## config.mk

```make
export PLATFORM = asap7
export DESIGN_NAME = log_frame_sequencer_flat
export DESIGN_NICKNAME = d
export VERILOG_FILES = /design/src/rtl/mfcc_pkg.sv /design/src/rtl/log_frame_sequencer_if.sv /design/src/rtl/seq_result_fifo.sv /design/src/rtl/log_frame_sequencer.sv /design/src/flat_wrapper.sv
export SDC_FILE = /design/constraint.sdc
export NUM_CORES = 1
export LEC_CHECK = 0
export BUFFER_PORTS_ARGS = -buffer_cell BUFx3_ASAP7_75t_R
export CORE_MARGIN = 3
export CORE_UTILIZATION = 45
export CORNER = BC
export CTS_CLUSTER_SIZE = 30
export DETAILED_ROUTE_END_ITERATION = 16
export PLACE_DENSITY = 0.69
export REMOVE_ABC_BUFFERS = 1
export SLEW_MARGIN = 20
export SYNTH_ARGS = -nofsm -noshare
export SYNTH_HDL_FRONTEND = slang
export SYNTH_SLANG_ARGS = --single-unit
export TNS_END_PERCENT = 10
```

## constraint.sdc

```tcl
# times in ps, capacitances in fF
create_clock -name clk -period 230 [get_ports clk]
set_input_delay 23 -clock clk [delete_from_list [all_inputs] [get_ports clk]]
set_output_delay 23 -clock clk [all_outputs]
set_load 2 [all_outputs]
```

## src/rtl/mfcc_pkg.sv

```systemverilog
// mfcc_pkg: shared constants and FSM encoding for the MFCC log-stage sequencer
package mfcc_pkg;
  localparam int NUM_FILTERS = 40;
  localparam int LOG_LAT = 3;
  localparam int RES_DEPTH = 4;
  localparam int DATA_W = 32;
  localparam int IDX_W = $clog2(NUM_FILTERS);
  localparam logic [DATA_W-1:0] LOG_FLOOR = 32'hFFFF_C000;
  typedef enum logic [1:0] {IDLE, RUN, DRAIN, DONE} seq_state_t;
endpackage

```

## src/rtl/log_frame_sequencer_if.sv

```systemverilog
// log_frame_sequencer_if: mel input, log-unit and coefficient handshakes of the log-stage sequencer
//   slave  : sequencer side (drives mel_ready, log_in*, coef_*, frame_done, busy)
//   master : environment side (filterbank, log unit, DCT stage, control)
interface log_frame_sequencer_if;
  import mfcc_pkg::*;
  logic              frame_start, abort;
  logic [DATA_W-1:0] mel_data;
  logic              mel_valid, mel_ready;
  logic [DATA_W-1:0] log_in;
  logic              log_in_valid;
  logic [DATA_W-1:0] log_res;
  logic              log_res_valid;
  logic [DATA_W-1:0] coef_data;
  logic [IDX_W-1:0]  coef_idx;
  logic              coef_valid, coef_ready, coef_last;
  logic              frame_done, busy;
  modport slave (
    input  frame_start, abort, mel_data, mel_valid, log_res, log_res_valid, coef_ready,
    output mel_ready, log_in, log_in_valid, coef_data, coef_idx, coef_valid, coef_last, frame_done, busy
  );
  modport master (
    output frame_start, abort, mel_data, mel_valid, log_res, log_res_valid, coef_ready,
    input  mel_ready, log_in, log_in_valid, coef_data, coef_idx, coef_valid, coef_last, frame_done, busy
  );
endinterface

```

## src/rtl/seq_result_fifo.sv

```systemverilog
// seq_result_fifo: synchronous FIFO for {log result, filter index}
//   clk, rst (async, active-high), flush (sync clear), push/wdata, pop/rdata (head), cnt (occupancy)
//   Writer never pushes when full and reader never pops when empty; the credit scheme guarantees it.
module seq_result_fifo #(
  parameter int W = 8,
  parameter int DEPTH = 4
) (
  input  logic                   clk,
  input  logic                   rst,
  input  logic                   flush,
  input  logic                   push,
  input  logic                   pop,
  input  logic [W-1:0]           wdata,
  output logic [W-1:0]           rdata,
  output logic [$clog2(DEPTH):0] cnt
);
  localparam int AW = $clog2(DEPTH);
  logic [W-1:0] mem [DEPTH];
  logic [AW-1:0] wp, rp;
  assign rdata = mem[rp];
  always_ff @(posedge clk or posedge rst)
    if (rst) begin
      wp <= '0;
      rp <= '0;
      cnt <= '0;
    end else if (flush) begin
      wp <= '0;
      rp <= '0;
      cnt <= '0;
    end else begin
      wp <= wp + AW'(push);
      rp <= rp + AW'(pop);
      cnt <= cnt + (AW+1)'(push) - (AW+1)'(pop);
    end
  always_ff @(posedge clk)
    if (push) mem[wp] <= wdata;
endmodule

```

## src/rtl/log_frame_sequencer.sv

```systemverilog
// log_frame_sequencer: per-frame scheduler feeding mel energies to the shared log unit
//   clk, rst (async, active-high); b: log_frame_sequencer_if.slave
//     mel_*  : filterbank input, back-pressured outside RUN or without credit
//     log_*  : registered issue to the log unit, fixed-latency results back
//     coef_* : indexed results to the DCT stage from the result FIFO head
//     frame_start/abort/frame_done/busy : frame control
//   Optional macro LOG_FLOOR_EN: zero-energy inputs yield LOG_FLOOR instead of the log result.
module log_frame_sequencer
  import mfcc_pkg::*;
(
  input logic clk,
  input logic rst,
  log_frame_sequencer_if.slave b
);
  localparam int ICW = $clog2(NUM_FILTERS + 1);
  localparam int CW = $clog2(LOG_LAT + 2);
  localparam int FW = $clog2(RES_DEPTH) + 1;
  seq_state_t state, state_nxt;
  logic [ICW-1:0] issue_cnt;
  logic [IDX_W-1:0] ret_idx;
  logic [CW-1:0] inflight, drop_cnt;
  logic [FW-1:0] fifo_cnt;
  logic [DATA_W-1:0] log_in, res_word;
  logic [DATA_W+IDX_W-1:0] head;
  logic log_in_valid, start, issue, ret_raw, ret, drop, credit;
  // A result slot is reserved from issue until it leaves the FIFO, so pushes never overflow.
  assign credit = int'(fifo_cnt) + int'(inflight) < RES_DEPTH;
  assign b.mel_ready = state == RUN && credit && issue_cnt < ICW'(NUM_FILTERS);
  assign start = state == IDLE && b.frame_start && drop_cnt == '0;
  assign issue = b.mel_valid && b.mel_ready && !b.abort;
  assign drop = b.log_res_valid && drop_cnt != '0;
  assign ret_raw = b.log_res_valid && drop_cnt == '0 && inflight != '0;
  assign ret = ret_raw && !b.abort;
`ifdef LOG_FLOOR_EN
  // Zero flag rides alongside the registered operand, so LOG_LAT stages line it up with log_res.
  logic [LOG_LAT-1:0] zero_pipe;
  always_ff @(posedge clk or posedge rst)
    if (rst) zero_pipe <= '0;
    else zero_pipe <= LOG_LAT'({zero_pipe, log_in_valid && log_in == '0});
  assign res_word = zero_pipe[LOG_LAT-1] ? LOG_FLOOR : b.log_res;
`else
  assign res_word = b.log_res;
`endif
  seq_result_fifo #(.W(DATA_W + IDX_W), .DEPTH(RES_DEPTH)) u_fifo (
    .clk(clk), .rst(rst), .flush(b.abort), .push(ret), .pop(b.coef_valid && b.coef_ready),
    .wdata({res_word, ret_idx}), .rdata(head), .cnt(fifo_cnt)
  );
  always_comb begin
    state_nxt = state;
    case (state)
      IDLE:    state_nxt = start ? RUN : IDLE;
      RUN:     state_nxt = issue && issue_cnt == ICW'(NUM_FILTERS - 1) ? DRAIN : RUN;
      DRAIN:   state_nxt = inflight == '0 && fifo_cnt == '0 ? DONE : DRAIN;
      DONE:    state_nxt = IDLE;
      default: state_nxt = IDLE;
    endcase
    if (b.abort) state_nxt = IDLE;
  end
  // On abort, results already in the log pipe are counted out by drop_cnt instead of pushed.
  always_ff @(posedge clk or posedge rst)
    if (rst) begin
      state <= IDLE;
      issue_cnt <= '0;
      ret_idx <= '0;
      inflight <= '0;
      drop_cnt <= '0;
      log_in <= '0;
      log_in_valid <= 1'b0;
    end else begin
      state <= state_nxt;
      issue_cnt <= b.abort || start ? '0 : issue_cnt + ICW'(issue);
      ret_idx <= b.abort || start ? '0 : ret_idx + IDX_W'(ret);
      inflight <= b.abort ? '0 : inflight + CW'(issue) - CW'(ret);
      drop_cnt <= drop_cnt - CW'(drop) + (b.abort ? inflight - CW'(ret_raw) : '0);
      log_in_valid <= issue;
      if (issue) log_in <= b.mel_data;
    end
  assign b.log_in = log_in;
  assign b.log_in_valid = log_in_valid;
  assign b.coef_valid = fifo_cnt != '0;
  assign b.coef_data = b.coef_valid ? head[DATA_W+IDX_W-1:IDX_W] : '0;
  assign b.coef_idx = b.coef_valid ? head[IDX_W-1:0] : '0;
  assign b.coef_last = b.coef_valid && b.coef_idx == IDX_W'(NUM_FILTERS - 1);
  assign b.frame_done = state == DONE;
  assign b.busy = state != IDLE;
endmodule

```

## src/flat_wrapper.sv

```systemverilog
// flat-port wrapper written by rule: the top's interface ports become plain ports
module log_frame_sequencer_flat import mfcc_pkg::*;
  (clk, rst, b_frame_start, b_abort, b_mel_data, b_mel_valid, b_log_res, b_log_res_valid, b_coef_ready, b_mel_ready, b_log_in, b_log_in_valid, b_coef_data, b_coef_idx, b_coef_valid, b_coef_last, b_frame_done, b_busy);
  log_frame_sequencer_if b_i ();
  input logic clk;
  input logic rst;
  input wire logic [$bits(b_i.frame_start)-1:0] b_frame_start;
  input wire logic [$bits(b_i.abort)-1:0] b_abort;
  input wire logic [$bits(b_i.mel_data)-1:0] b_mel_data;
  input wire logic [$bits(b_i.mel_valid)-1:0] b_mel_valid;
  input wire logic [$bits(b_i.log_res)-1:0] b_log_res;
  input wire logic [$bits(b_i.log_res_valid)-1:0] b_log_res_valid;
  input wire logic [$bits(b_i.coef_ready)-1:0] b_coef_ready;
  output wire logic [$bits(b_i.mel_ready)-1:0] b_mel_ready;
  output wire logic [$bits(b_i.log_in)-1:0] b_log_in;
  output wire logic [$bits(b_i.log_in_valid)-1:0] b_log_in_valid;
  output wire logic [$bits(b_i.coef_data)-1:0] b_coef_data;
  output wire logic [$bits(b_i.coef_idx)-1:0] b_coef_idx;
  output wire logic [$bits(b_i.coef_valid)-1:0] b_coef_valid;
  output wire logic [$bits(b_i.coef_last)-1:0] b_coef_last;
  output wire logic [$bits(b_i.frame_done)-1:0] b_frame_done;
  output wire logic [$bits(b_i.busy)-1:0] b_busy;
  assign b_i.frame_start = b_frame_start;
  assign b_i.abort = b_abort;
  assign b_i.mel_data = b_mel_data;
  assign b_i.mel_valid = b_mel_valid;
  assign b_i.log_res = b_log_res;
  assign b_i.log_res_valid = b_log_res_valid;
  assign b_i.coef_ready = b_coef_ready;
  assign b_mel_ready = b_i.mel_ready;
  assign b_log_in = b_i.log_in;
  assign b_log_in_valid = b_i.log_in_valid;
  assign b_coef_data = b_i.coef_data;
  assign b_coef_idx = b_i.coef_idx;
  assign b_coef_valid = b_i.coef_valid;
  assign b_coef_last = b_i.coef_last;
  assign b_frame_done = b_i.frame_done;
  assign b_busy = b_i.busy;
  log_frame_sequencer u_core (.clk(clk), .rst(rst), .b(b_i));
endmodule
```

## asap7_excerpts/config.mk

```make
# From asap7/config.mk (excerpt)
# A value set with ?= is a default, which the design's own settings replace.
export DONT_USE_CELLS          = *x1p*_ASAP7* *xp*_ASAP7*
export DONT_USE_CELLS          += SDF* ICG*
export IO_PLACER_H             ?= M4
export IO_PLACER_V             ?= M5
export PLACE_DENSITY ?= 0.60
export MIN_ROUTING_LAYER       ?= M2
export MIN_CLK_ROUTING_LAYER   ?= M4
export MAX_ROUTING_LAYER       ?= M7
```

## asap7_excerpts/tech.lef

```lef
# From asap7/lef/asap7_tech_1x_201209.lef (excerpt)
LAYER M2
  TYPE ROUTING ;
  DIRECTION HORIZONTAL ;
  WIDTH 0.018 ;
  PITCH 0.045 0.036 ;
END M2
LAYER M3
  TYPE ROUTING ;
  DIRECTION VERTICAL ;
  PITCH 0.036 ;
  WIDTH 0.018 ;
END M3
LAYER M4
  TYPE ROUTING ;
  DIRECTION HORIZONTAL ;
  PITCH 0.048 ;
  WIDTH 0.024 ;
END M4
LAYER M5
  TYPE ROUTING ;
  DIRECTION VERTICAL ;
  PITCH 0.048 ;
  WIDTH 0.024 ;
END M5
LAYER M6
  TYPE ROUTING ;
  DIRECTION HORIZONTAL ;
  PITCH 0.064 ;
  WIDTH 0.032 ;
END M6
LAYER M7
  TYPE ROUTING ;
  DIRECTION VERTICAL ;
  PITCH 0.064 ;
  WIDTH 0.032 ;
  TYPE ROUTING ;
  DIRECTION VERTICAL ;
END M7
# From asap7/lef/asap7sc7p5t_28_R_1x_220121a.lef (excerpt)
SITE asap7sc7p5t
  CLASS CORE ;
  SIZE 0.054 BY 0.270 ;
END asap7sc7p5t
```

## asap7_excerpts/setRC.tcl

```tcl
# From asap7/setRC.tcl (excerpt)
# kohm/um and fF/um, for estimates until the routed wires are extracted.
set_layer_rc -layer M2 -resistance 4.62311E-02 -capacitance 1.84542E-01
set_layer_rc -layer M3 -resistance 3.63251E-02 -capacitance 1.53955E-01
set_layer_rc -layer M4 -resistance 2.03083E-02 -capacitance 1.89434E-01
set_layer_rc -layer M5 -resistance 1.93005E-02 -capacitance 1.71593E-01
set_layer_rc -layer M6 -resistance 1.18619E-02 -capacitance 1.76146E-01
set_layer_rc -layer M7 -resistance 1.25311E-02 -capacitance 1.47030E-01
set_wire_rc -signal -resistance 3.23151E-02 -capacitance 1.73323E-01
set_wire_rc -clock -resistance 5.13971E-02 -capacitance 1.44549E-01
```

## asap7_excerpts/cells.lib

```liberty
/* An excerpt, not the whole library; the values are those that the flow read. It holds, for a
   selection of cell families, the type with the most instances after synthesis of run 1. It also
   covers part of the worst setup path after synthesis of run 1. Delay tables are given for some
   arcs of that path. Of an arc's conditions, only those that set its delay on the path are kept.
   All files have the units and conditions of the first. Other cells, attributes and tables are
   omitted. */
/* asap7/lib/NLDM/asap7sc7p5t_AO_RVT_FF_nldm_211120.lib.gz */
library (asap7sc7p5t_AO_RVT_FF_nldm_211120) {
  delay_model : table_lookup;
  capacitive_load_unit (1,ff);
  leakage_power_unit : "1pW";
  time_unit : "1ps";
  voltage_unit : "1V";
  input_threshold_pct_fall : 50;
  input_threshold_pct_rise : 50;
  nom_temperature : 0;
  nom_voltage : 0.77;
  output_threshold_pct_fall : 50;
  output_threshold_pct_rise : 50;
  slew_lower_threshold_pct_fall : 10;
  slew_lower_threshold_pct_rise : 10;
  slew_upper_threshold_pct_fall : 90;
  slew_upper_threshold_pct_rise : 90;
  operating_conditions (PVT_0P77V_0C) {
    process : 1;
    temperature : 0;
    voltage : 0.77;
  }
  cell (AO21x1_ASAP7_75t_R) {
    area : 0.08748;
    leakage_power () {
      value : 82.0151;
    }
    pin (Y) {
      direction : output;
      function : "(A1 * A2) + (B)";
      max_capacitance : 46.08;
    }
    pin (A1) {
      direction : input;
      capacitance : 0.620008;
    }
    pin (A2) {
      direction : input;
      capacitance : 0.634173;
    }
    pin (B) {
      direction : input;
      capacitance : 0.634463;
    }
  }
}
/* asap7/lib/NLDM/asap7sc7p5t_INVBUF_RVT_FF_nldm_220122.lib.gz */
library (asap7sc7p5t_INVBUF_RVT_FF_nldm_211120) {
  cell (INVx1_ASAP7_75t_R) {
    area : 0.04374;
    leakage_power () {
      value : 32.6162;
    }
    pin (Y) {
      direction : output;
      function : "!A";
      max_capacitance : 46.08;
    }
    pin (A) {
      direction : input;
      capacitance : 0.683716;
    }
  }
}
/* asap7/lib/NLDM/asap7sc7p5t_SIMPLE_RVT_FF_nldm_211120.lib.gz */
library (asap7sc7p5t_SIMPLE_RVT_FF_nldm_250407) {
  lu_table_template (delay_template_7x7) {
    variable_1 : input_net_transition;
    variable_2 : total_output_net_capacitance;
  }
  cell (AND2x2_ASAP7_75t_R) {
    area : 0.08748;
    cell_leakage_power : 91.3895;
    leakage_power () {
      value : 91.3895;
    }
    pin (Y) {
      direction : output;
      function : "(A * B)";
      max_capacitance : 92.16;
    }
    pin (A) {
      direction : input;
      capacitance : 0.565527;
    }
    pin (B) {
      direction : input;
      capacitance : 0.577011;
    }
  }
  cell (AND3x1_ASAP7_75t_R) {
    area : 0.08748;
    pin (Y) {
      direction : output;
      function : "(A * B * C)";
      max_capacitance : 46.08;
      timing () {
        related_pin : "C";
        timing_sense : positive_unate;
        timing_type : combinational;
        cell_rise (delay_template_7x7) {
          index_1 ("5, 10, 20, 40, 80, 160, 320");
          index_2 ("0.72, 1.44, 2.88, 5.76, 11.52, 23.04, 46.08");
          values ( \
            "17.1344, 19.7394, 24.1915, 32.1907, 47.435, 77.6336, 137.918", \
            "17.804, 20.4043, 24.8589, 32.8505, 48.1122, 78.3154, 138.603", \
            "19.0026, 21.6116, 26.0782, 34.0846, 49.3432, 79.5548, 139.834", \
            "20.7297, 23.4116, 27.9541, 36.0842, 51.4143, 81.6178, 141.896", \
            "23.4045, 26.1564, 30.7353, 38.9204, 54.353, 84.6764, 144.965", \
            "27.0181, 29.9648, 34.7576, 43.1155, 58.604, 88.9535, 149.403", \
            "31.4445, 34.7351, 39.9432, 48.6956, 64.5387, 95.1238, 155.654" \
          );
        }
      }
    }
    pin (A) {
      direction : input;
      capacitance : 0.653322;
    }
    pin (B) {
      direction : input;
      capacitance : 0.612447;
    }
    pin (C) {
      direction : input;
      capacitance : 0.645417;
    }
  }
  cell (FAx1_ASAP7_75t_R) {
    area : 0.20412;
    pin (CON) {
      direction : output;
      function : "(!A * !B) + (!A * !CI) + (!B * !CI)";
      max_capacitance : 46.08;
      timing () {
        related_pin : "CI";
        timing_sense : negative_unate;
        timing_type : combinational;
        when : "(!A * B)";
        cell_rise (delay_template_7x7) {
          index_1 ("5, 10, 20, 40, 80, 160, 320");
          index_2 ("0.72, 1.44, 2.88, 5.76, 11.52, 23.04, 46.08");
          values ( \
            "13.4748, 17.357, 24.9282, 39.8634, 69.5852, 128.93, 247.564", \
            "14.9002, 18.8075, 26.4331, 41.4159, 71.1427, 130.533, 249.192", \
            "17.9819, 21.8717, 29.5052, 44.5427, 74.3594, 133.754, 252.422", \
            "23.0376, 27.7676, 35.8551, 50.8996, 80.7694, 140.195, 258.893", \
            "29.8491, 36.0523, 46.5197, 63.7903, 93.7402, 153.196, 271.911", \
            "39.5308, 47.439, 60.9668, 83.2717, 119.301, 179.353, 298.026", \
            "53.6574, 63.7387, 81.1901, 110.409, 157.159, 230.078, 350.627" \
          );
        }
      }
    }
    pin (SN) {
      direction : output;
      function : "(A * B * !CI) + (A * !B * CI) + (!A * B * CI) + (!A * !B * !CI)";
      max_capacitance : 46.08;
    }
    pin (A) {
      direction : input;
      capacitance : 2.04328;
    }
    pin (B) {
      direction : input;
      capacitance : 2.24198;
    }
    pin (CI) {
      direction : input;
      capacitance : 1.65129;
    }
  }
  cell (NAND2x1_ASAP7_75t_R) {
    area : 0.08748;
    cell_leakage_power : 73.0228;
    leakage_power () {
      value : 73.0228;
    }
    pin (Y) {
      direction : output;
      function : "(!A) + (!B)";
      max_capacitance : 46.08;
    }
    pin (A) {
      direction : input;
      capacitance : 1.07898;
    }
    pin (B) {
      direction : input;
      capacitance : 1.08055;
    }
  }
}
/* asap7/lib/NLDM/asap7sc7p5t_SEQ_RVT_FF_nldm_220123.lib */
library (asap7sc7p5t_SEQ_RVT_FF_nldm_220123) {
  cell (DFFHQNx1_ASAP7_75t_R) {
    area : 0.2916;
    leakage_power () {
      value : 150.698;
    }
    pin (QN) {
      direction : output;
      function : "IQN";
      max_capacitance : 46.08;
    }
    pin (CLK) {
      direction : input;
      capacitance : 0.52201;
    }
    pin (D) {
      direction : input;
      capacitance : 0.62135;
    }
    ff (IQN,IQNN) {
      clocked_on : "CLK";
      next_state : "!D";
    }
  }
}
```

The excerpt's cells in the synthesized netlist of run 1
cells by type
  cell                           number  total area (µm²)
  DFFHQNx1                       152     44.323
  AO21x1                         134     11.722
  INVx1                          128     5.599
  AND2x2                         91      7.961
  NAND2x1                        91      7.961
  AND3x1                         12      1.050
  FAx1                           3       0.612
  types not in the excerpt (26)  490     66.543
  total                          1,101   145.771

Cell delays on the worst setup path before layout of run 1
Ideal clock, no wire load.

launch
  path kind = reg2reg
  launch clock arrival = 0.0 ps

arc by arc
  cell         arc        transitions   slew at the input (ps)  fanout  load (fF)  cell delay (ps)
  DFFASRHQNx1  CLK to QN  rise to fall  0.0                     2       2.62       44.1
  BUFx2        A to Y     fall to fall  25.4                    8       7.19       27.3
  NAND3x1      C to Y     fall to rise  21.1                    4       3.22       23.3
  AND3x1       C to Y     rise to rise  31.3                    2       1.64       23.3
  XNOR2x2      B to Y     rise to fall  15.1                    1       1.08       26.1
  NAND2x1      B to Y     fall to rise  7.9                     1       1.01       8.0
  XNOR2x2      B to Y     rise to fall  15.5                    1       1.65       27.2
  FAx1         CI to CON  fall to rise  9.1                     1       1.08       16.6
  XOR2x2       B to Y     rise to rise  29.5                    1       1.01       29.7
  XNOR2x2      B to Y     rise to rise  8.1                     1       0.62       19.9

at the end point
  data arrival time = 245.3 ps
  required time = 215.3 ps
  setup slack = -30.0 ps

==> impl_metrics.tcl, run 1 <==
set metrics [dict create \
    final_hold_viol_count 0 \
    initial_core_util 0.463 \
    final_common_cell "BUFx2" \
    violations "setup timing" \
    swShare 0.312 \
    status "complete, but fails checks" \
    end_kind "output port" \
    hpwlAfterDp_microns 2230 \
    drt-wirelength-per-cell_microns 2.09 \
    diodes 0 \
    htree_levels 1 \
    required_ps 207 \
    synth_warnings 1 \
    slew_headroom 0.731 \
    rrSetupSlack_ps -5 \
    clkSlewWorstSetupHoldPaths_ps 12 \
    fin_tns_setup_ps -2042 \
    ioPinCount 147 \
    yosysSeqAreaShare 0.460 \
    dieArea_sq_um 576 \
    grt_max_degree 46 \
    worst-path-max-fanout 28 \
    finalCriticalPeriod_ps 300 \
    clockBufferDepth 3 \
    cts.sink_count 212 \
    syn_avg_cell_area_sq_um 0.132 \
    path_class "reg -> out" \
    layout-drive-gt1-share 0.523 \
    cts_inserted_buffers 25 \
    syn-cell-area_sq_um 146 \
    globalplace.congestion 0.534 \
    combPwrFrac 0.492 \
    multiInputGateArea_sq_um 66.8 \
    vdd_ir_drop_max_mv 7.69 \
    initialDrtViolationCount 215 \
    power_switching_mw 1.84 \
    vias 11100 \
    cts_tree "built" \
    root_buffer "BUFx4" \
    drv_slew 0 \
    drc 0 \
    ys_ff_latch 212 \
    internal_power_mw 4.05 \
    rows 65 \
    antenna_left 0 \
    ff_latch_area_sq_um 67.1 \
    setup_violations 44 \
    powerDensity_nw_per_um2 30800 \
    worstMarginPinSlew_ps 86.2 \
    startpoint_type "flip-flop" \
    nFillCells 1586 \
    fin_crit_sh 1.30 \
    setup_slack_ps -70.0 \
    vias_per_cell 6.56 \
    globalRouteTotalUtil 0.0707 \
    grt_pass1_vias 10200 \
    wirelength_microns 3550 \
    pwr-share-seq 0.311 \
    die_w_microns 24.0 \
    fin_nets 1622 \
    syn_inst 1101 \
    hold_slack_ps 3.27 \
    coreArea_sq_um 315 \
    min_path_type "in -> reg" \
    p_leak_nw 132 \
    chipHeight_microns 24.0 \
    drv_cap 0 \
    worstSkewPairLatency_ps 72 \
    overflow 0 \
    finClkSkew_ps 5.43 \
    mostFrequentLayoutCells "BUFx2, BUFx3, DFFHQNx1" \
    synthToLayoutAreaGrowth_pct 31.1 \
    rsz0062_at_grt "true" \
    arrival_ps 277 \
    max_freq_mhz 3330 \
    power.share.clock 0.198 \
    grt_pass1_wl_microns 5390 \
    io_buffers 146 \
    ys_types 33 \
    firstDrtPassIters 3 \
]
==> critical path: stages (launching register included) <==
cell and delay, ps:
DFFASRHQNx1 46, BUFx6f 17, BUFx6f 12, BUFx3 14
BUFx12f 15, BUFx12f 19, NAND2x1 16, OA211x2 21
OA21x2 16, BUFx3 13
==> state kept, by name, indices dropped and copies added (netlist names) <==
| signal | cells |
|---|---|
| u_core.inflight | 3 |
| u_core.b.log_in | 32 |
| u_core.ret_idx | 6 |
| u_core.u_fifo.rp | 2 |
| u_core.state | 2 |
| u_core.issue_cnt | 6 |
| u_core.b.log_in_valid | 1 |
| u_core.u_fifo.mem | 152 |
| u_core.u_fifo.cnt | 3 |
| u_core.u_fifo.wp | 2 |
| u_core.drop_cnt | 3 |
==> layout make-up <==
type                    count  area share
inverters                 129      0.0298
clock buffers              43      0.0322
tie cells                  60      0.0137
clock inverters             3    0.000992
repair buffers            440       0.203
flip-flops and latches    212       0.351
multi-input cells         680       0.350
well taps                 130      0.0198
==> cells by family after synthesis <==
group / count (synthesis) / synth area share
and+or+nand+nor: 335 / 0.206
AOI/OAI and AO/OA: 326 / 0.225
DFF: 212 / 0.460
buffers and inverters: 208 / 0.0870
xor gates and xnor gates: 15 / 0.0165
adders and majority gates: 4 / 0.00510
other: 1 / 0.000300
==> final timing paths <==
kind,from,endpoint,cells past startpoint
min in group asynchronous,rst,u_core.b.log_in[15]$_DFFE_PP0P_,6
worst min-delay path,b_coef_ready,u_core.u_fifo.rp[1]$_DFF_PP0_,5
max in group asynchronous,rst,u_core.state[0]$_DFF_PP0_,6
worst min register to register,u_core.u_fifo.mem[2][5]$_DFFE_PP_,u_core.u_fifo.mem[2][5]$_DFFE_PP_,1
worst max register to register,u_core.drop_cnt[0]$_DFF_PP0_,u_core.drop_cnt[2]$_DFF_PP0_,8
worst max-delay path,u_core.u_fifo.rp[0]$_DFF_PP0_,b_coef_data[6],9
==> per-stage QoR <==
stage	worst slack (ps)	cell area (sq um)	util	instances	total power, mW
floorplan	-302	141	-	1081	3.28
global placement	-3.48	164	0.522	1415	4.36
detailed placement	-5.78	164	0.522	1415	4.37
CTS	-49.7	189	0.601	1690	5.78
global route	-72.7	191	0.607	1697	6.08
finish	-70.0	191	0.607	1697	5.89
==> synthesized netlist by cell type, drive strengths merged <==
cell,count,area [sq um]
BUF,79,7.03
XOR2,3,0.481
AND2,91,7.96
OR2,35,3.06
AND5,1,0.117
DFFASRHQN,60,22.7
MAJ,1,0.131
OR3,8,0.700
OR4,6,0.612
XNOR2,12,1.92
OA21,82,8.37
AO21,144,12.7
NAND2,91,7.96
OA211,77,8.98
INV,129,5.66
AND3,15,1.56
NOR2,79,6.91
NAND3,3,0.481
AOI211,1,0.175
AND4,6,0.627
AOI21,15,1.75
DFFHQN,152,44.3
FA,3,0.612
OAI21,7,0.816
TIEHI,1,0.0437
==> power groups by stage <==
stage	registers, mW	clock network, mW	logic (mW)
floorplan	1.95	0	1.33
global placement	1.86	0	2.50
detailed placement	1.86	0	2.51
CTS	1.82	1.17	2.78
global route	1.84	1.21	3.03
finish	1.83	1.16	2.89
==> layer usage <==
metal  global-route usage  vias to the layer above  wire [microns]
M1                      -                     4397               -
M5                 0.0145                        0             109
M3                  0.134                      611            1580
M6                      0                        0               0
M2                  0.154                     6058            1330
M4                 0.0431                       72             532
M7                      0                        -               0
==> timing repair <==
item | in CTS | in global routing
pin swaps | 16 | 10
resized for setup | 25 | 23
hold endpoints to repair | 188 | 2
setup buffers | 6 | 3
hold buffers | 219 | 2
gates cloned | 4 | 2
endpoints found under the setup margin | 42 | 66
Power figures use the tool's default switching activity.
==> run 2, diff against run 1 <==
--- a/config.mk
+++ b/config.mk
@@ -6,13 +6,14 @@
 export NUM_CORES = 1
 export LEC_CHECK = 0
 export BUFFER_PORTS_ARGS = -buffer_cell BUFx3_ASAP7_75t_R
-export CORE_MARGIN = 3
+export CORE_MARGIN = 1
 export CORE_UTILIZATION = 45
 export CORNER = BC
-export CTS_CLUSTER_SIZE = 30
+export CTS_CLUSTER_SIZE = 16
 export DETAILED_ROUTE_END_ITERATION = 16
 export PLACE_DENSITY = 0.69
 export REMOVE_ABC_BUFFERS = 1
+export SETUP_SLACK_MARGIN = 40.0
 export SLEW_MARGIN = 20
 export SYNTH_ARGS = -nofsm -noshare
 export SYNTH_HDL_FRONTEND = slang
==> impl_metrics.tcl, run 2 (synthesized netlist as in run 1, its figures left out) <==
set metrics [dict create \
    min_path_type "in -> reg" \
    hold_end "u_core.u_fifo.mem[2][28]$_DFFE_PP_" \
    root_buffer "BUFx4" \
    worstMarginPinSlew_ps 162 \
    initial_core_util 0.456 \
    coreArea_sq_um 319 \
    globalplace.congestion 0.544 \
    placed_cell_area_sq_um 164 \
    status "complete, but fails checks" \
    p_leak_nw 131 \
    rrSetupSlack_ps -3 \
    initialDrtViolationCount 207 \
    reg2reg_depth 8 \
    violations "setup timing" \
    wirelength_microns 3180 \
    overflow 0 \
    drt-m2-wl_microns 1250 \
    setup_slack_ps -50.6 \
    nFillCells 1566 \
    layout-drive-gt1-share 0.514 \
    top_regs "u_core.u_fifo.mem: 152 flops, u_core.b.log_in: 32 flops" \
    p_total_mw 5.62 \
    globalRouteTotalUtil 0.0952 \
    worst-path-max-fanout 42 \
    final_common_cell "BUFx2" \
    clkSlewWorstSetupHoldPaths_ps 12 \
    diodes 0 \
    drc 0 \
    drt-wirelength-per-cell_microns 1.89 \
    required_ps 207 \
    fin_crit_sh 1.22 \
    worstSkewPairLatency_ps 72 \
    hold_path_startpoint "b_log_res[22]" \
    multiInputGateArea_sq_um 66.9 \
    drv_slew 0 \
    slew_headroom 0.493 \
    ioPinCount 147 \
    path_class "reg -> out" \
    stdcell_area_sq_um 191 \
    chipHeight_microns 20.0 \
    vias 11000 \
    vias_per_cell 6.53 \
    die_w_microns 20.0 \
    final_hold_viol_count 0 \
    pre_cts_ws_ps -4.58 \
    rows 66 \
    end_kind "output port" \
    cts_tree "built" \
    largest_reg_flops 152 \
    r2r_end "u_core.drop_cnt[2]$_DFF_PP0_" \
    finalCriticalPeriod_ps 281 \
    m4_length_microns 332 \
    antenna_left 0 \
    synthToLayoutAreaGrowth_pct 30.8 \
    hold_slack_ps 4.05 \
    drv_cap 0 \
    fin_cells 1685 \
    finClkSkew_ps 5.06 \
    startpoint_type "flip-flop" \
    wl_m3_microns 1540 \
    postLayoutCoreUtil 0.597 \
    firstDrtPassIters 4 \
    hpwlAfterDp_microns 1900 \
    clockBufferDepth 3 \
    vdd_ir_drop_max_mv 9.03 \
    rr_startpoint "u_core.drop_cnt[1]$_DFF_PP0_" \
    whs_path_depth 5 \
    mostFrequentLayoutCells "BUFx2, BUFx3, DFFHQNx1" \
    io_buffers 146 \
    ff_latch_area_sq_um 67.1 \
    fin_tns_setup_ps -1422 \
    grt_pass1_wl_microns 5100 \
    rsz0062_at_grt "true" \
    arrival_ps 258 \
    top_register "u_core.u_fifo.mem" \
    cts_inserted_buffers 25 \
    dp_cells 1413 \
    dieArea_sq_um 400 \
    powerDensity_nw_per_um2 29500 \
    grt_max_degree 61 \
    fin_nets 1610 \
    htree_levels 1 \
    max_freq_mhz 3560 \
    cts.sink_count 212 \
    grt_pass1_vias 10400 \
    setup_violations 41 \
]
[run 2: cell count changes in the layout (fill, tap and decap cells not counted), sizes merged]
cell,change
BUF,-13
INV,-1
[run 2: area by class of cell]
| class | count | share of cell area |
|---|---|---|
| inverters | 129 | 0.0299 |
| well taps | 132 | 0.0202 |
| clock inverters | 2 | 0.000764 |
| repair buffers | 428 | 0.204 |
| clock buffers | 42 | 0.0294 |
| tie cells | 60 | 0.0138 |
| multi-input cells | 680 | 0.351 |
| flip-flops and latches | 212 | 0.352 |
[run 2: worst max-delay path, stage by stage (launching register included)]
cell	delay, ps
DFFASRHQNx1	55
BUFx6f	23
BUFx10	22
NAND2x1	18
OA211x2	21
OA21x2	16
BUFx3	13
[run 2: repair_timing]
action,4_1_cts,5_1_grt
hold endpoints to repair,231,18
endpoints found under the setup margin,242,244
cloned,8,0
resized for setup,71,12
setup buffers,6,0
pin swaps,60,58
hold buffers,203,11
[run 2: per-layer routing]
| metal | GRT usage | share of wire |
|---|---|---|
| M2 | 0.221 | 0.39 |
| M3 | 0.196 | 0.48 |
| M4 | 0.0313 | 0.10 |
| M5 | 0.0143 | 0.022 |
| M6 | 0 | 0 |
| M7 | 0 | 0 |
[run 2: worst max path at each step]
stage,start,end,depth (start not counted)
2_1_floorplan,u_core.u_fifo.rp[0]$_DFF_PP0_,b_coef_last,4
3_3_place_gp,u_core.drop_cnt[0]$_DFF_PP0_,u_core.drop_cnt[2]$_DFF_PP0_,8
3_5_place_dp,u_core.drop_cnt[2]$_DFF_PP0_,u_core.drop_cnt[2]$_DFF_PP0_,8
4_1_cts,u_core.u_fifo.rp[0]$_DFF_PP0_,b_coef_last,7
5_1_grt,u_core.u_fifo.rp[0]$_DFF_PP0_,b_coef_data[6],6
6_report,u_core.u_fifo.rp[0]$_DFF_PP0_,b_coef_data[29],6
[run 2: where the power goes]
group / internal, mW / total (mW) / switching (mW)
sequential: 1.70 / 1.83 / 0.126
combinational: 1.57 / 2.71 / 1.14
clock: 0.586 / 1.08 / 0.498
==> run 3, diff against run 2 <==
--- a/config.mk
+++ b/config.mk
@@ -6,7 +6,6 @@
 export NUM_CORES = 1
 export LEC_CHECK = 0
 export BUFFER_PORTS_ARGS = -buffer_cell BUFx3_ASAP7_75t_R
-export CORE_MARGIN = 1
 export CORE_UTILIZATION = 45
 export CORNER = BC
 export CTS_CLUSTER_SIZE = 16
==> constraint.sdc (replaced) <==
# times in ps, capacitances in fF
create_clock -name clk -period 230 [get_ports clk]
set_input_delay 11.5 -clock clk [delete_from_list [all_inputs] [get_ports clk]]
set_output_delay 11.5 -clock clk [all_outputs]
set_load 2 [all_outputs]
==> impl_metrics.tcl, run 3 (synthesized netlist as in run 1, its figures left out) <==
set metrics [dict create \
    p_leak_nw 134 \
    setup_violations 39 \
    worstMarginPinSlew_ps 168 \
    final_hold_viol_count 0 \
    status "complete, but fails checks" \
    fin_crit_sh 1.13 \
    worstSkewPairLatency_ps 71 \
    coreArea_sq_um 319 \
    required_ps 219 \
    root_buffer "BUFx4" \
    diodes 0 \
    violations "setup timing" \
    drv_cap 0 \
    rows 66 \
    worst-path-max-fanout 13 \
    firstDrtPassIters 4 \
    end_kind "output port" \
    path_class "reg -> out" \
    dieArea_sq_um 400 \
    drv_slew 0 \
    wirelength_microns 3300 \
    cts_inserted_buffers 25 \
    max_freq_mhz 3860 \
    grt_pass1_vias 10600 \
    finClkSkew_ps 5.18 \
    initial_core_util 0.456 \
    initialDrtViolationCount 165 \
    rsz0062_at_grt "true" \
    overflow 0 \
    fin_tns_setup_ps -787 \
    vdd_ir_drop_max_mv 7.52 \
    clkSlewWorstSetupHoldPaths_ps 12 \
    globalRouteTotalUtil 0.0983 \
    powerDensity_nw_per_um2 28900 \
    cts.sink_count 212 \
    htree_levels 1 \
    drt-wirelength-per-cell_microns 1.90 \
    vias 11300 \
    hpwlAfterDp_microns 1900 \
    grt_max_degree 61 \
    clockBufferDepth 3 \
    stdcell_area_sq_um 195 \
    mostFrequentLayoutCells "BUFx2, BUFx3, DFFHQNx1" \
    fin_nets 1665 \
    globalplace.congestion 0.541 \
    ioPinCount 147 \
    top_regs "u_core.u_fifo.mem: 152 flops, u_core.b.log_in: 32 flops" \
    die_w_microns 20.0 \
    placed_cell_area_sq_um 164 \
    setup_slack_ps -29.4 \
    min_path_type "in -> reg" \
    nFillCells 1528 \
    whs_path_depth 7 \
    finalCriticalPeriod_ps 259 \
    final_common_cell "BUFx2" \
    grt_pass1_wl_microns 5250 \
    vias_per_cell 6.51 \
    antenna_left 0 \
    slew_headroom 0.477 \
    hold_slack_ps 1.26 \
    startpoint_type "flip-flop" \
    drc 0 \
    synthToLayoutAreaGrowth_pct 33.7 \
    pre_cts_ws_ps -4.25 \
    io_buffers 146 \
    layout-drive-gt1-share 0.530 \
    chipHeight_microns 20.0 \
    cts_tree "built" \
    top_register "u_core.u_fifo.mem" \
    reg2reg_depth 8 \
    largest_reg_flops 152 \
    arrival_ps 248 \
]
## run 3: repair_timing
action / CTS / global route
cloned: 4 / 0
resized for setup: 72 / 8
endpoints found under the setup margin: 243 / 241
hold endpoints to repair: 236 / 6
pin swaps: 53 / 16
hold buffers: 272 / 1
setup buffers: 5 / 2
## run 3: per-stage QoR
step / power (mW) / instances / util
final: 5.64 / 1741 / 0.610
after global routing: 5.81 / 1741 / 0.610
after CTS: 5.62 / 1738 / 0.608
after detailed placement: 4.30 / 1412 / 0.513
after global placement: 4.29 / 1412 / 0.513
after floorplan: 3.28 / 1081 / -
## run 3: report_power, final
group | switching, mW | internal [mW]
combinational | 1.14 | 1.57
clock | 0.498 | 0.607
sequential | 0.126 | 1.70
## run 3: worst max-delay path, cell delays in order (launching register included)
cell	delay [ps]
DFFASRHQNx1	46
BUFx10	24
NAND2x1	12
OA211x2	20
OA21x2	17
AND3x1	17
AND4x1	22
BUFx3	14
## run 3: worst paths after layout
| path | from | end | slack (ps) |
|---|---|---|---|
| max in group asynchronous | rst | u_core.u_fifo.wp[0]$_DFF_PP0_ | 170 |
| worst min register to register | u_core.u_fifo.mem[2][4]$_DFFE_PP_ | u_core.u_fifo.mem[2][4]$_DFFE_PP_ | 37 |
| worst min-delay path | b_frame_start | u_core.state[0]$_DFF_PP0_ | 1 |
| worst max register to register | u_core.inflight[1]$_DFF_PP0_ | u_core.drop_cnt[2]$_DFF_PP0_ | -4 |
| min in group asynchronous | rst | u_core.b.log_in[4]$_DFFE_PP0P_ | 8 |
| worst max-delay path | u_core.u_fifo.rp[0]$_DFF_PP0_ | b_coef_last | -29 |
## run 3: area by class of cell
cell class,count,area (sq um),share of cell area
tie,60,2.62,0.0135
multi-input combinational,680,66.8,0.342
clock buffer,42,5.76,0.0295
inverter,129,5.72,0.0293
timing repair buffer,483,43.0,0.221
sequential,212,67.1,0.344
clock inverter,3,0.190,0.000972
tap,132,3.85,0.0197
## run 3: layer usage
layer	wire [microns]	part of all wire	GRT usage
M2	1250	0.38	0.221
M3	1600	0.48	0.204
M4	358	0.11	0.0342
M5	87	0.026	0.0187
M6	3	0.00091	0
M7	0	0	0
